## config.mk

```make
export PLATFORM = ihp-sg13g2
export DESIGN_NAME = riscv_ras_stack
export DESIGN_NICKNAME = d
export VERILOG_FILES = /design/src/rtl/riscv_pkg.sv /design/src/rtl/riscv_ras_mem.sv /design/src/rtl/riscv_ras_stack.sv
export SDC_FILE = /design/constraint.sdc
export NUM_CORES = 1
export LEC_CHECK = 0
export ABC_AREA = 0
export BUFFER_PORTS_ARGS = -buffer_cell sg13g2_buf_2
export CORE_MARGIN = 20
export CORE_UTILIZATION = 50
export CTS_CLUSTER_DIAMETER = 30
export DETAILED_ROUTE_END_ITERATION = 12
export PLACE_DENSITY = 0.77
export SYNTH_ARGS = -nofsm -noshare
export SYNTH_HDL_FRONTEND = slang
export SYNTH_SLANG_ARGS = --single-unit
```

## constraint.sdc

```tcl
create_clock -name clk -period 1.6 [get_ports clk]
set_input_delay 0.24 -clock clk [delete_from_list [all_inputs] [get_ports clk]]
set_output_delay 0.24 -clock clk [all_outputs]
set_load 0.01 [all_outputs]
```

## src/rtl/riscv_pkg.sv

```systemverilog
// -----------------------------------------------------------------------------
// riscv_pkg
// Shared definitions for the return-address stack (RAS) slice.
//   RAS_ADDR_WIDTH    : default width of a return address / index port
//   RAS_DEPTH_DEFAULT : default number of stack entries (power of two)
//   ras_entry_t       : one stored return address at the default width
// Optional feature macro used by this slice: RISCV_RAS_BYPASS_EN
// -----------------------------------------------------------------------------
package riscv_pkg;

  localparam int RAS_ADDR_WIDTH    = 64;
  localparam int RAS_DEPTH_DEFAULT = 16;

  typedef logic [RAS_ADDR_WIDTH-1:0] ras_entry_t;

endpackage

```

## src/rtl/riscv_ras_mem.sv

```systemverilog
// -----------------------------------------------------------------------------
// riscv_ras_mem
// One-write / one-read register array holding the RAS entries. The read port
// is registered: o_rdata updates one cycle after i_re and holds otherwise.
// All entries and the read register clear asynchronously on nreset low.
//
// Ports:
//   clk, nreset       : clock (rising edge) and async active-low reset
//   i_we, i_waddr     : write strobe and entry index
//   i_wdata           : data written to mem[i_waddr]
//   i_re, i_raddr     : read strobe and entry index
//   o_rdata           : registered read data
//
// Macro RISCV_RAS_BYPASS_EN: when defined, a same-cycle write and read of the
// same index returns the new write data instead of the stored entry.
// -----------------------------------------------------------------------------
module riscv_ras_mem
  import riscv_pkg::*;
#(
  parameter int DATA_WIDTH = RAS_ADDR_WIDTH,
  parameter int DEPTH      = RAS_DEPTH_DEFAULT,
  parameter int PTR_WIDTH  = $clog2(DEPTH)
) (
  input  logic                  clk,
  input  logic                  nreset,
  input  logic                  i_we,
  input  logic [PTR_WIDTH-1:0]  i_waddr,
  input  logic [DATA_WIDTH-1:0] i_wdata,
  input  logic                  i_re,
  input  logic [PTR_WIDTH-1:0]  i_raddr,
  output logic [DATA_WIDTH-1:0] o_rdata
);

  logic [DATA_WIDTH-1:0] mem_q [DEPTH];
  logic [DATA_WIDTH-1:0] mem_d [DEPTH];
  logic [DATA_WIDTH-1:0] rdata_q;
  logic [DATA_WIDTH-1:0] rdata_d;

  // Read samples mem_q (pre-write contents), giving read-before-write
  // behaviour on an index collision unless the bypass is built in.
  always_comb begin
    mem_d   = mem_q;
    rdata_d = rdata_q;
    if (i_we) begin
      mem_d[i_waddr] = i_wdata;
    end
    if (i_re) begin
      rdata_d = mem_q[i_raddr];
`ifdef RISCV_RAS_BYPASS_EN
      if (i_we && (i_waddr == i_raddr)) begin
        rdata_d = i_wdata;
      end
`else
`endif
    end
  end

  always_ff @(posedge clk or negedge nreset) begin
    if (!nreset) begin
      for (int i = 0; i < DEPTH; i++) begin
        mem_q[i] <= '0;
      end
      rdata_q <= '0;
    end else begin
      mem_q   <= mem_d;
      rdata_q <= rdata_d;
    end
  end

  assign o_rdata = rdata_q;

endmodule

```

## src/rtl/riscv_ras_stack.sv

```systemverilog
// -----------------------------------------------------------------------------
// riscv_ras_stack
// Indexed return-address stack. The RAS arbiter supplies explicit push/pop
// indices; this block stores return addresses, returns predictions with one
// cycle of latency, and tracks occupancy plus sticky overflow/underflow flags.
//
// Ports:
//   clk, nreset                 : clock (rising edge), async active-low reset
//   enable                      : global qualifier, low freezes all state
//   i_flush                     : clears occupancy, valid and sticky flags
//   i_push, i_push_addr         : write request and index (low PTR bits used)
//   i_push_data                 : return address to store
//   i_pop, i_pop_addr           : read request and index (low PTR bits used)
//   o_pop_data, o_pop_valid     : predicted return address + 1-cycle qualifier
//   o_occupancy                 : live entries, 0..RAS_DEPTH
//   o_empty, o_full             : occupancy == 0 / == RAS_DEPTH
//   o_overflow, o_underflow     : sticky error flags
//
// Macro RISCV_RAS_BYPASS_EN: forward push data to a same-cycle pop of the
// same index (otherwise the old entry is returned).
// -----------------------------------------------------------------------------
module riscv_ras_stack
  import riscv_pkg::*;
#(
  parameter int ADDR_WIDTH = RAS_ADDR_WIDTH,
  parameter int RAS_DEPTH  = RAS_DEPTH_DEFAULT
) (
  input  logic                          clk,
  input  logic                          nreset,
  input  logic                          enable,
  input  logic                          i_flush,
  input  logic                          i_push,
  input  logic                          i_pop,
  input  logic [ADDR_WIDTH-1:0]         i_push_addr,
  input  logic [ADDR_WIDTH-1:0]         i_pop_addr,
  input  logic [ADDR_WIDTH-1:0]         i_push_data,
  output logic [ADDR_WIDTH-1:0]         o_pop_data,
  output logic                          o_pop_valid,
  output logic [$clog2(RAS_DEPTH):0]    o_occupancy,
  output logic                          o_empty,
  output logic                          o_full,
  output logic                          o_overflow,
  output logic                          o_underflow
);

  localparam int PTR_WIDTH = $clog2(RAS_DEPTH);
  localparam logic [PTR_WIDTH:0] OCC_FULL = (PTR_WIDTH+1)'(RAS_DEPTH);
  localparam logic [PTR_WIDTH:0] OCC_ONE  = (PTR_WIDTH+1)'(1);

  logic [PTR_WIDTH:0] occ_q, occ_d;
  logic               ovf_q, ovf_d;
  logic               unf_q, unf_d;
  logic               valid_q, valid_d;
  logic               is_empty, is_full;
  logic               push_ok, pop_ok;
  logic               unused_addr_bits;

  // Index arithmetic wraps modulo RAS_DEPTH, so the upper index bits are
  // intentionally ignored.
  assign unused_addr_bits = ^{i_push_addr[ADDR_WIDTH-1:PTR_WIDTH],
                              i_pop_addr[ADDR_WIDTH-1:PTR_WIDTH]};

  assign is_empty = (occ_q == '0);
  assign is_full  = (occ_q == OCC_FULL);

  // Flush wins over push/pop; a pop only reads when something is live.
  assign push_ok = i_push && enable && !i_flush;
  assign pop_ok  = i_pop  && enable && !i_flush && !is_empty;

  riscv_ras_mem #(
    .DATA_WIDTH (ADDR_WIDTH),
    .DEPTH      (RAS_DEPTH),
    .PTR_WIDTH  (PTR_WIDTH)
  ) u_mem (
    .clk     (clk),
    .nreset  (nreset),
    .i_we    (push_ok),
    .i_waddr (i_push_addr[PTR_WIDTH-1:0]),
    .i_wdata (i_push_data),
    .i_re    (pop_ok),
    .i_raddr (i_pop_addr[PTR_WIDTH-1:0]),
    .o_rdata (o_pop_data)
  );

  // A push at full still writes (the wrapped index overwrites the oldest
  // entry) but occupancy saturates and the overflow flag sticks. A push and
  // pop together leave occupancy unchanged.
  always_comb begin
    occ_d   = occ_q;
    ovf_d   = ovf_q;
    unf_d   = unf_q;
    valid_d = pop_ok;
    if (enable) begin
      if (i_flush) begin
        occ_d = '0;
        ovf_d = 1'b0;
        unf_d = 1'b0;
      end else begin
        if (i_pop && is_empty) begin
          unf_d = 1'b1;
        end
        if (i_push && !i_pop) begin
          if (is_full) begin
            ovf_d = 1'b1;
          end else begin
            occ_d = occ_q + OCC_ONE;
          end
        end else if (pop_ok && !i_push) begin
          occ_d = occ_q - OCC_ONE;
        end
      end
    end
  end

  always_ff @(posedge clk or negedge nreset) begin
    if (!nreset) begin
      occ_q   <= '0;
      ovf_q   <= 1'b0;
      unf_q   <= 1'b0;
      valid_q <= 1'b0;
    end else begin
      occ_q   <= occ_d;
      ovf_q   <= ovf_d;
      unf_q   <= unf_d;
      valid_q <= valid_d;
    end
  end

  assign o_pop_valid = valid_q;
  assign o_occupancy = occ_q;
  assign o_empty     = is_empty;
  assign o_full      = is_full;
  assign o_overflow  = ovf_q;
  assign o_underflow = unf_q;

endmodule

```

==> out/summary.log, run 1 <==
qor: cts.tritoncts_clock_tree built
qor: floorplanning.fp-row-count 112
qor: drt.drc 0
qor: floorplanning.io-pin-count 272
qor: layout.final_nets 4366
qor: global_routing.track_usage 10.4%
qor: critical_path.worst-setup-path-type flip-flop to flip-flop
qor: pwr.worst_ir_drop_on_vdd 26700 uV
qor: critical_path.worst_path_largest_cell_delay 0.24 ns
qor: global_routing.number_of_antenna_violations_at_the_first_check_in_global_routing 0
qor: synthesis.yosysTopAreaCellShare 58.2%
qor: floorplanning.die_y 470 um
qor: synthesis.synth_xor_area_share 0.0157%
qor: floorplanning.fp.dieW 470 um
qor: synthesis.seq_area_frac_synth 58.2%
qor: cts.numCtsBuffers 351
qor: run.cap_violations 0
qor: layout.ratio_of_cells_with_drive_above_1_in_the_final_layout 23.4%
qor: cts.cts.sinks 1096
qor: synthesis.synthCells 3215
qor: global_routing.grt_max_degree 17
qor: drt.drt_iter0_markers 1432
qor: synthesis.mappedNetlistArea 92300 um^2
qor: sta.clock-skew-final 0.0322 ns
qor: sta.post-route-min-period 1.45 ns
qor: sta.final_worst_path_period_share 90.8%
qor: pwr.power.density 868 nW/um^2
qor: drt.detail_route.wirelength 181000 um
qor: global_routing.grt_pass1_vias 33800
qor: layout.postLayoutCoreUtil 65.3%
qor: cts.ctsRootBufferMaster buf_16
qor: sta.fin_tns_setup 0 ns
qor: sta.rsz0062_at_grt false
qor: sta.timing.fmax 688 MHz
qor: synthesis.synth_comb_area_leader multiplexers
qor: status.failed_checks max-fanout violations
qor: synthesis.synth.avg_cell_area 28.7 um^2
qor: sta.pins_over_their_fanout_limit 1
qor: synthesis.synth_fp_nets 3413
qor: drt.post_drt_wl_per_cell 41.3 um
qor: status.outcome complete, but fails checks
qor: drt.drtAntennaViolNets 0
qor: synthesis.multiplexer_share_of_the_synthesized_area 32.0%
qor: synthesis.synth.distinct_cells 34
qor: synthesis.synth-seq-cells 1096
qor: cts.cts_setup_buffers 0
qor: placed_design.place_ws 0.0145 ns
qor: sta.worst_slew_margin_rel 88.7%
qor: critical_path.critPathLaunchType flip-flop
qor: synthesis.synth_simple_gate_area_share 2.28%
qor: global_routing.grt_overflow_total 0
qor: sta.hold_viol_final 0
qor: cts.max-clock-path-buffers 4
qor: sta.report.final.setup_viol 0
qor: critical_path.worstPathRequired 1.87 ns
qor: layout.mostFrequentLayoutCell dfrbpq_1
qor: drt.detailedRoute.firstPassIterationCount 5
qor: synthesis.synthesis_warnings 1
qor: worst_hold_path.min_delay_path_class input pin to flip-flop
qor: pwr.power.static_leakage 5330 nW
qor: placed_design.buffer_ports.inserted 151
qor: critical_path.timing.critical_path.slowest_stage_cell or4_1
qor: placed_design.gp_weighted_congestion 0.481
qor: floorplanning.num_tap_cells 0
qor: critical_path.worstPathArrival 1.72 ns
qor: sta.postLayoutSetupSlackWorst 0.146 ns
qor: global_routing.grt_first_pass_wirelength 273000 um
qor: floorplanning.die-area 221000 um^2
qor: drt.vias 30400
qor: critical_path.critical_path.cell_chain or4_1 > nor2_2 > nor2_2 > buf_8 > and2_2 > buf_2 > buf_8 > a221oi_1
qor: sta.tightest_slew 0.283 ns
qor: floorplanning.starting_density 50.8%
qor: sta.fin_hold_ws 0.0426 ns
qor: cts.worstSkewPairLatency 0.44 ns
qor: layout.final_cell_mix 1096 x dfrbpq_1, 1092 x mux2_1, 420 x buf_1
qor: placed_design.dp_hpwl 122000 um
qor: drt.vias_per_cell 6.94
qor: synthesis.yosys-top-cells-area dfrbpq_1 58%, mux2_1 21%, mux4_1 11%
qor: critical_path.cp-end-kind flip-flop
qor: layout.area_delta_synth_final 28.5%
qor: synthesis.yosys_most_used_dff dfrbpq_1
qor: layout.antennaDiodeCount 0
qor: synthesis.synth_compound_area_share 1.77%
qor: cts.htree_levels 6
qor: floorplanning.core_region 182000 um^2
qor: synthesis.netlist.top_cell.by_area dfrbpq_1
qor: cts.clkSlewWorstSetupHoldPaths 0.02 ns
qor: sta.final_max_slew_viol_count 0
qor: critical_path.timing.critical_path.fanout_max 8
## final timing paths
kind | start | to | slack, ns | cells after the start
worst max-delay path | o_occupancy[3]$_DFFE_PN0P_ | u_mem.o_rdata[6]$_DFFE_PN0P_ | 0.15 | 8
worst min-delay path | i_push_data[16] | u_mem.mem_q[912]$_DFFE_PN0P_ | 0.04 | 2
worst max register to register | o_occupancy[3]$_DFFE_PN0P_ | u_mem.o_rdata[6]$_DFFE_PN0P_ | 0.15 | 8
worst min register to register | o_underflow$_DFFE_PN0P_ | o_underflow$_DFFE_PN0P_ | 0.29 | 2
max in group asynchronous | nreset | u_mem.mem_q[57]$_DFFE_PN0P_ | 0.85 | 5
min in group asynchronous | nreset | u_mem.mem_q[262]$_DFFE_PN0P_ | 0.23 | 3
## report_power, final
group	internal, W	total, W	switching [W]
logic	0.00425	0.00724	0.00299
registers	0.0428	0.0445	0.00167
clock network	0.0380	0.0512	0.0131
## flip-flops by register name (all words and copies together) (netlist names)
register and count:
u_mem.mem_q 1024, u_mem.o_rdata 64, o_occupancy 5, o_overflow 1, o_pop_valid 1, o_underflow 1
## logic make-up (layout without fill, tap and decap cells)
family,Yosys count,in the layout
mux,1348,1348
flops,1096,1096
buf+inv,383,1553
simple gates,246,246
compound gates,141,141
xor+xnor,1,1
## per-layer routing
layer   share of wire, %  routed length (um)  global-route usage, %  up-vias
Metal4               1.5                2660                  0.159        0
Metal3                43               78500                   16.5      387
Metal2                55               99900                   25.9    14900
Metal5                 0                   0                      0        -
Metal1                 -                   -                      -    15200
## synthesized netlist by cell type (3+ instances only)
library cell and n:
nand3_1 3, a21oi_1 69, dfrbpq_1 1096, nor4_1 4
nor3_2 3, nor2b_1 67, o21ai_1 5, nand2b_1 3
inv_1 5, or3_1 3, mux2_1 1092, a221oi_1 64
buf_2 74, nand2_1 3, buf_8 80, nor2_2 11
mux4_1 256, and2_1 3, buf_1 168, buf_16 21
buf_4 35, nor2_1 133
## area by class of cell
type | instances | area [um^2]
clock inverter | 139 | 924
fill | 6978 | 63100
inverter | 5 | 27.2
sequential | 1096 | 53700
timing repair buffer | 978 | 11700
multi-input combinational | 1736 | 33300
clock buffer | 431 | 18900
## per-stage QoR
step	area, um^2	total power, W	cells
floorplan	92300	0.0487	3215
global placement	97900	0.0514	3764
CTS	119000	0.103	4381
global route	119000	0.105	4385
finish	119000	0.103	4385
detailed placement	97900	0.0516	3764
## what timing repair did
action / CTS / global route
endpoints found under the setup margin: 0 / 13
resized for setup: 0 / 1
hold buffers: 47 / 4
endpoints found under the hold margin: 133 / 12
## critical path, delay by kind of cell (launching register included)
kind / cells / cell delay (ns)
DFF: 1 / 0.22
AOI/OAI and AO/OA: 1 / 0.14
and+or+nand+nor: 4 / 0.56
buffers and inverters: 3 / 0.38
Power figures use the tool's default switching activity.
==> run 2, diff against run 1 <==
--- a/config.mk
+++ b/config.mk
@@ -7,11 +7,13 @@
 export LEC_CHECK = 0
 export ABC_AREA = 0
 export BUFFER_PORTS_ARGS = -buffer_cell sg13g2_buf_2
+export CELL_PAD_IN_SITES_DETAIL_PLACEMENT = 2
+export CELL_PAD_IN_SITES_GLOBAL_PLACEMENT = 2
 export CORE_MARGIN = 20
-export CORE_UTILIZATION = 50
+export CORE_UTILIZATION = 47
 export CTS_CLUSTER_DIAMETER = 30
 export DETAILED_ROUTE_END_ITERATION = 12
-export PLACE_DENSITY = 0.77
+export PLACE_DENSITY = 0.89
 export SYNTH_ARGS = -nofsm -noshare
 export SYNTH_HDL_FRONTEND = slang
 export SYNTH_SLANG_ARGS = --single-unit
==> out/summary.log, run 2 (same netlist as run 1, synthesis figures left out) <==
qor: global_routing.grtUsagemetal4 1.76% [was 0.159%]
qor: layout.regMostFlops u_mem.mem_q [unchanged]
qor: pwr.intPower 0.0869 W [was 0.0851 W]
qor: global_routing.grt_max_degree 17 [unchanged]
qor: layout.postLayoutCoreUtil 61.9% [was 65.3%]
qor: layout.ratio_of_cells_with_drive_above_1_in_the_final_layout 24.5% [was 23.4%]
qor: floorplanning.core_region 194000 um^2 [was 182000 um^2]
qor: floorplanning.fp.dieW 483 um [was 470 um]
qor: status.outcome complete, but fails checks [unchanged]
qor: global_routing.track_usage 16.3% [was 10.4%]
qor: floorplanning.starting_density 47.6% [was 50.8%]
qor: drt.detail_route.wirelength 347000 um [was 181000 um]
qor: sta.final_worst_path_period_share 106% [was 90.8%]
qor: floorplanning.die-area 233000 um^2 [was 221000 um^2]
qor: layout.layoutNonFillerInstCount 4428 [was 4385]
qor: critical_path.critPathLaunchType input pin [was flip-flop]
qor: sta.final_max_slew_viol_count 0 [unchanged]
qor: critical_path.worstPathRequired 1.86 ns [was 1.87 ns]
qor: sta.hold_viol_final 0 [unchanged]
qor: placed_design.place_ws -0.239 ns [was 0.0145 ns]
qor: drt.detailedRoute.firstPassIterationCount 5 [unchanged]
qor: floorplanning.io-pin-count 272 [unchanged]
qor: status.failed_checks max-fanout violations, negative setup slack [was max-fanout violations]
qor: pwr.power_frac_clock 50.9% [was 49.7%]
qor: sta.timing.fmax 590 MHz [was 688 MHz]
qor: global_routing.grt_overflow_total 0 [unchanged]
qor: sta.pins_over_their_fanout_limit 1 [unchanged]
qor: cts.clkSlewWorstSetupHoldPaths 0.02 ns [about the same]
qor: pwr.power.share.combinational 8.3% [was 7.0%]
qor: floorplanning.fp-row-count 116 [was 112]
qor: drt.drt_iter0_markers 4149 [was 1432]
qor: sta.post-route-min-period 1.70 ns [was 1.45 ns]
qor: layout.final_nets 4393 [was 4366]
qor: global_routing.grt_first_pass_wirelength 418000 um [was 273000 um]
qor: placed_design.dp_cells 3776 [was 3764]
qor: pwr.switching_power_as_a_share_of_total_power 21.9% [was 17.3%]
qor: global_routing.number_of_antenna_violations_at_the_first_check_in_global_routing 4 [was 0]
qor: pwr.worst_ir_drop_on_vdd 31900 uV [was 26700 uV]
qor: placed_design.buffer_ports.inserted 151 [unchanged]
qor: drt.drc 0 [unchanged]
qor: drt.route.metal3.wl 131000 um [was 78500 um]
qor: pwr.power.static_leakage 5930 nW [was 5330 nW]
qor: worst_hold_path.min_delay_path_class input pin to flip-flop [unchanged]
qor: run.cap_violations 0 [unchanged]
qor: cts.tritoncts_clock_tree built [unchanged]
qor: sta.clock-skew-final 0.0195 ns [was 0.0322 ns]
qor: placed_design.dp_hpwl 151000 um [was 122000 um]
qor: critical_path.timing.critical_path.fanout_max 8 [unchanged]
qor: drt.wl_metal4 33000 um [was 2660 um]
qor: pwr.power.sequential.fraction 40.8% [was 43.2%]
qor: drt.vias 40000 [was 30400]
qor: drt.routedLengthmetal2 183000 um [was 99900 um]
qor: drt.drtAntennaViolNets 0 [unchanged]
qor: layout.final_cell_mix 1095 x dfrbpq_1, 1092 x mux2_1, 435 x buf_16 [was 1096 x dfrbpq_1, 1092 x mux2_1, 420 x buf_1]
qor: cts.worstSkewPairLatency 0.45 ns [was 0.44 ns]
qor: global_routing.grt_pass1_vias 39000 [was 33800]
qor: cts.htree_levels 6 [unchanged]
qor: drt.post_drt_wl_per_cell 78.4 um [was 41.3 um]
qor: cts.ctsRootBufferMaster buf_16 [unchanged]
qor: layout.mostFrequentLayoutCell dfrbpq_1 [unchanged]
qor: sta.tightest_slew 0.474 ns [was 0.283 ns]
qor: critical_path.cp-end-kind flip-flop [unchanged]
qor: floorplanning.num_tap_cells 0 [unchanged]
qor: sta.worst_slew_margin_rel 81.1% [was 88.7%]
qor: global_routing.grt.metal2_usage 43.8% [was 25.9%]
qor: critical_path.worstPathArrival 1.95 ns [was 1.72 ns]
qor: drt.vias_per_cell 9.04 [was 6.94]
qor: sta.postLayoutSetupSlackWorst -0.0950 ns [was 0.146 ns]
qor: placed_design.gp_weighted_congestion 0.485 [was 0.481]
qor: global_routing.globalRoute.busiestLayer Metal2 [unchanged]
qor: floorplanning.die_y 483 um [was 470 um]
qor: global_routing.metal3_usage 21.9% [was 16.5%]
qor: cts.numCtsBuffers 358 [was 351]
qor: pwr.power.net_switching 0.0244 W [was 0.0178 W]
qor: sta.report.final.setup_viol 10 [was 0]
qor: cts.cts.sinks 1096 [unchanged]
qor: cts.max-clock-path-buffers 4 [unchanged]
qor: pwr.power.density 927 nW/um^2 [was 868 nW/um^2]
qor: sta.fin_tns_setup -0.472 ns [was 0 ns]
qor: critical_path.worst-setup-path-type input pin to flip-flop [was flip-flop to flip-flop]
qor: layout.area_delta_synth_final 30.1% [was 28.5%]
qor: layout.largest_reg_flops 1024 [unchanged]
-- run 2: worst max-delay path: stages --
cell      delay (ns)
buf_2           0.10
buf_8           0.11
buf_1           0.38
buf_1           0.24
buf_8           0.14
mux4_1          0.18
nor2b_1         0.17
a21oi_1         0.10
a221oi_1        0.26
-- run 2: layer usage --
| layer | vias to the layer above | part of all wire [%] |
|---|---|---|
| Metal1 | 15200 | - |
| Metal2 | 22000 | 53 |
| Metal3 | 2811 | 38 |
| Metal4 | 49 | 9.5 |
| Metal5 | - | 0.096 |
-- run 2: power groups by stage --
stage	registers [W]	logic [W]	clock network, W
after floorplan	0.0442	0.00459	0
after global placement	0.0445	0.00699	0
after detailed placement	0.0447	0.00744	0
after CTS	0.0449	0.00827	0.0544
after global routing	0.0456	0.00959	0.0574
final	0.0454	0.00920	0.0567
-- run 2: path summary, 6_finish.rpt --
kind                                               start                       endpoint  slack, ns  depth (start not counted)
max                                        i_pop_addr[3]  u_mem.o_rdata[30]$_DFFE_PN0P_       -0.1                          9
min                                      i_push_data[63]   u_mem.mem_q[831]$_DFFE_PN0P_       0.06                          2
max reg2reg                   o_occupancy[0]$_DFFE_PN0P_   u_mem.o_rdata[8]$_DFFE_PN0P_      -0.06                          8
min reg2reg                u_mem.o_rdata[43]$_DFFE_PN0P_  u_mem.o_rdata[43]$_DFFE_PN0P_       0.32                          2
max in group asynchronous                         nreset  u_mem.o_rdata[14]$_DFFE_PN0P_       0.58                          6
min in group asynchronous                         nreset  u_mem.o_rdata[39]$_DFFE_PN0P_       0.21                          2
-- run 2: area by class of cell --
cell class	count	area, um^2
Fill cell	8901	74000
Sequential cell	1096	53700
Multi-Input combinational cell	1736	33300
Clock buffer	453	19700
Timing Repair Buffer	998	12300
Clock inverter	137	1000
Inverter	5	27.2
Antenna cell	3	16.3
-- run 2: timing repair --
item	CTS	global route
setup buffers	2	1
endpoints found under the hold margin	145	7
endpoints found under the setup margin	18	15
gates resized for setup	2	9
hold buffers	53	3
pin swaps	2	7
-- run 2: through the flow --
stage          total power [W]  instance area (um^2)  hold WS, ns
3_5_place_dp            0.0522                 98400        0.296
2_1_floorplan           0.0487                 92300        0.293
6_report                 0.111                120000       0.0649
3_3_place_gp            0.0515                 98300        0.285
4_1_cts                  0.108                120000     0.000844
5_1_grt                  0.113                120000      -0.0232
==> run 3, diff against run 2 <==
--- a/config.mk
+++ b/config.mk
@@ -7,13 +7,11 @@
 export LEC_CHECK = 0
 export ABC_AREA = 0
 export BUFFER_PORTS_ARGS = -buffer_cell sg13g2_buf_2
-export CELL_PAD_IN_SITES_DETAIL_PLACEMENT = 2
-export CELL_PAD_IN_SITES_GLOBAL_PLACEMENT = 2
-export CORE_MARGIN = 20
-export CORE_UTILIZATION = 47
+export CORE_MARGIN = 18
+export CORE_UTILIZATION = 50
 export CTS_CLUSTER_DIAMETER = 30
 export DETAILED_ROUTE_END_ITERATION = 12
-export PLACE_DENSITY = 0.89
+export PLACE_DENSITY = 0.77
 export SYNTH_ARGS = -nofsm -noshare
 export SYNTH_HDL_FRONTEND = slang
 export SYNTH_SLANG_ARGS = --single-unit
==> out/summary.log, run 3 (same netlist as run 1, synthesis figures left out) <==
qor: layout.layout.cell_area.non_filler 119000 um^2 [was 120000 um^2]
qor: drt.post_drt_wl_per_cell 41.5 um [was 78.4 um]
qor: drt.route.metal3.wl 81600 um [was 131000 um]
qor: layout.antennaDiodeCount 0 [was 3]
qor: cts.clkSlewWorstSetupHoldPaths 0.02 ns [about the same]
qor: run.cap_violations 0 [unchanged]
qor: critical_path.worstPathArrival 1.71 ns [was 1.95 ns]
qor: floorplanning.fp-row-count 113 [was 116]
qor: floorplanning.num_tap_cells 0 [unchanged]
qor: layout.layoutNonFillerInstCount 4406 [was 4428]
qor: sta.hold_viol_final 0 [unchanged]
qor: critical_path.timing.critical_path.fanout_max 8 [unchanged]
qor: global_routing.track_usage 10.7% [was 16.3%]
qor: sta.post-route-min-period 1.46 ns [was 1.70 ns]
qor: pwr.post-layout-total-power 0.104 W [was 0.111 W]
qor: critical_path.critPathLaunchType flip-flop [was input pin]
qor: placed_design.dp_hpwl 122000 um [was 151000 um]
qor: sta.tightest_slew 0.331 ns [was 0.474 ns]
qor: sta.report.final.setup_viol 0 [was 10]
qor: cts.worstSkewPairLatency 0.42 ns [was 0.45 ns]
qor: layout.seqCellArea 53700 um^2 [about the same]
qor: cts.tritoncts_clock_tree built [unchanged]
qor: drt.detail_route.wirelength 183000 um [was 347000 um]
qor: sta.final_max_slew_viol_count 0 [unchanged]
qor: drt.drc 0 [unchanged]
qor: floorplanning.core_region 183000 um^2 [was 194000 um^2]
qor: layout.mostFrequentLayoutCell dfrbpq_1 [unchanged]
qor: drt.vias_per_cell 6.94 [was 9.04]
qor: critical_path.cp-end-kind flip-flop [unchanged]
qor: sta.pins_over_their_fanout_limit 1 [unchanged]
qor: layout.regMostFlops u_mem.mem_q [unchanged]
qor: placed_design.gp_weighted_congestion 0.469 [was 0.485]
qor: critical_path.worstRegToRegCells 8 [unchanged]
qor: drt.vias 30600 [was 40000]
qor: worst_hold_path.worstHoldEndpoint o_underflow$_DFFE_PN0P_ [was u_mem.mem_q[831]$_DFFE_PN0P_]
qor: global_routing.grt_overflow_total 0 [unchanged]
qor: placed_design.buffer_ports.inserted 151 [unchanged]
qor: status.outcome complete, but fails checks [unchanged]
qor: pwr.power.density 872 nW/um^2 [was 927 nW/um^2]
qor: placed_design.dpl-instance-area 97700 um^2 [was 98400 um^2]
qor: layout.largest_reg_flops 1024 [unchanged]
qor: floorplanning.starting_density 50.3% [was 47.6%]
qor: layout.final_nets 4378 [was 4393]
qor: drt.drt_iter0_markers 1552 [was 4149]
qor: cts.cts.sinks 1096 [unchanged]
qor: floorplanning.die_y 466 um [was 483 um]
qor: layout.n_fill_cell 7097 [was 8901]
qor: critical_path.rr_endpoint u_mem.o_rdata[16]$_DFFE_PN0P_ [was u_mem.o_rdata[8]$_DFFE_PN0P_]
qor: sta.clock-skew-final 0.00909 ns [was 0.0195 ns]
qor: sta.timing.fmax 685 MHz [was 590 MHz]
qor: sta.final_worst_path_period_share 91.3% [was 106%]
qor: placed_design.dp_cells 3766 [was 3776]
qor: drt.wl_metal4 2870 um [was 33000 um]
qor: global_routing.grt_first_pass_wirelength 275000 um [was 418000 um]
qor: drt.routedLengthmetal2 98200 um [was 183000 um]
qor: drt.detailedRoute.firstPassIterationCount 5 [unchanged]
qor: layout.area_delta_synth_final 28.6% [was 30.1%]
qor: cts.max-clock-path-buffers 4 [unchanged]
qor: cts.cts_resized 0 [was 2]
qor: worst_hold_path.worst_hold_path.num_cells 3 [was 2]
qor: cts.ctsRootBufferMaster buf_16 [unchanged]
qor: pwr.power.static_leakage 5420 nW [was 5930 nW]
qor: layout.final_cell_mix 1096 x dfrbpq_1, 1092 x mux2_1, 419 x buf_1 [was 1095 x dfrbpq_1, 1092 x mux2_1, 435 x buf_16]
qor: pwr.worst_ir_drop_on_vdd 21200 uV [was 31900 uV]
qor: worst_hold_path.min_delay_path_class input pin to flip-flop [unchanged]
qor: critical_path.worst-setup-path-type flip-flop to flip-flop [was input pin to flip-flop]
qor: worst_hold_path.worstHoldStart i_pop [was i_push_data[63]]
qor: drt.drtAntennaViolNets 0 [unchanged]
qor: sta.worst_slew_margin_rel 86.8% [was 81.1%]
qor: critical_path.reg2reg_launch_point o_occupancy[3]$_DFFE_PN0P_ [was o_occupancy[0]$_DFFE_PN0P_]
qor: global_routing.number_of_antenna_violations_at_the_first_check_in_global_routing 0 [was 4]
qor: critical_path.worstPathRequired 1.85 ns [was 1.86 ns]
qor: global_routing.grt_max_degree 17 [unchanged]
qor: layout.multi_input_comb_area 33300 um^2 [about the same]
qor: floorplanning.fp.dieW 466 um [was 483 um]
qor: layout.ratio_of_cells_with_drive_above_1_in_the_final_layout 23.8% [was 24.5%]
qor: status.failed_checks max-fanout violations [was max-fanout violations, negative setup slack]
qor: cts.numCtsBuffers 357 [was 358]
qor: global_routing.grt_pass1_vias 34200 [was 39000]
qor: floorplanning.die-area 217000 um^2 [was 233000 um^2]
qor: floorplanning.io-pin-count 272 [unchanged]
qor: critical_path.r2r_setup_slack 0.14 ns [was -0.06 ns]
qor: cts.htree_levels 6 [unchanged]
==> run 3: cell count changes in the layout (fill, tap and decap cells not counted), sizes merged <==
cell / before / now
buf: 1395 / 1371
inv: 142 / 150
antennanp: 3 / 0
dlygate4sd3: 56 / 53
==> run 3: repair_timing <==
| action | 4_1_cts | 5_1_grt |
|---|---|---|
| hold buffers | 52 | 1 |
| setup endpoints to repair | 0 | 24 |
| hold endpoints to repair | 144 | 1 |
| setup buffers | 0 | 2 |
==> run 3: area by class of cell <==
type	instances	share of cell area (%)
Sequential cell	1096	45.2
Inverter	5	0.0229
Timing Repair Buffer	984	9.75
Clock inverter	145	0.836
Multi-Input combinational cell	1736	28.1
Clock buffer	440	16.1
==> run 3: power breakdown <==
| group | switching (W) | total [W] | internal (W) |
|---|---|---|---|
| combinational | 0.00301 | 0.00729 | 0.00429 |
| sequential | 0.00169 | 0.0445 | 0.0428 |
| clock | 0.0133 | 0.0518 | 0.0385 |
==> run 3: per-stage QoR <==
step	hold slack [ns]	util (%)	TNS [ns]	setup slack (ns)
2_1_floorplan	0.293	-	0	0.264
3_3_place_gp	0.289	53.3	0	0.0187
3_5_place_dp	0.294	53.3	0	0.0323
4_1_cts	0.000123	64.7	0	0.00201
5_1_grt	0.00155	64.8	-0.00102	-0.00102
6_report	0.0595	64.8	0	0.140
==> run 3: layer usage <==
layer,part of all wire (%),GRT usage (%),up-vias
Metal1,-,-,15200
Metal2,54,25.9,15000
Metal3,45,17.6,391
Metal4,1.6,0.224,4
Metal5,0.022,0,-
==> run 3: worst max-delay path by stage <==
| stage | slack (ns) | endpoint | cells after the start | start |
|---|---|---|---|---|
| 3_5_place_dp | 0.03 | u_mem.mem_q[230]$_DFFE_PN0P_ | 8 | enable |
| 3_3_place_gp | 0.02 | u_mem.mem_q[232]$_DFFE_PN0P_ | 8 | enable |
| 2_1_floorplan | 0.26 | u_mem.mem_q[525]$_DFFE_PN0P_ | 9 | enable |
| 5_1_grt | -0.001 | u_mem.o_rdata[16]$_DFFE_PN0P_ | 8 | o_occupancy[3]$_DFFE_PN0P_ |
| 4_1_cts | 0.002 | u_mem.o_rdata[16]$_DFFE_PN0P_ | 8 | o_occupancy[3]$_DFFE_PN0P_ |
| 6_report | 0.14 | u_mem.o_rdata[16]$_DFFE_PN0P_ | 8 | o_occupancy[3]$_DFFE_PN0P_ |
==> run 3: worst max-delay path, cell delays in order (launching register included) <==
cell and delay (ns):
dfrbpq_1 0.21, or4_1 0.23, nor2_2 0.10, nor2_2 0.08, buf_8 0.10, and2_1 0.13, buf_8 0.13, buf_4 0.11
a221oi_1 0.19
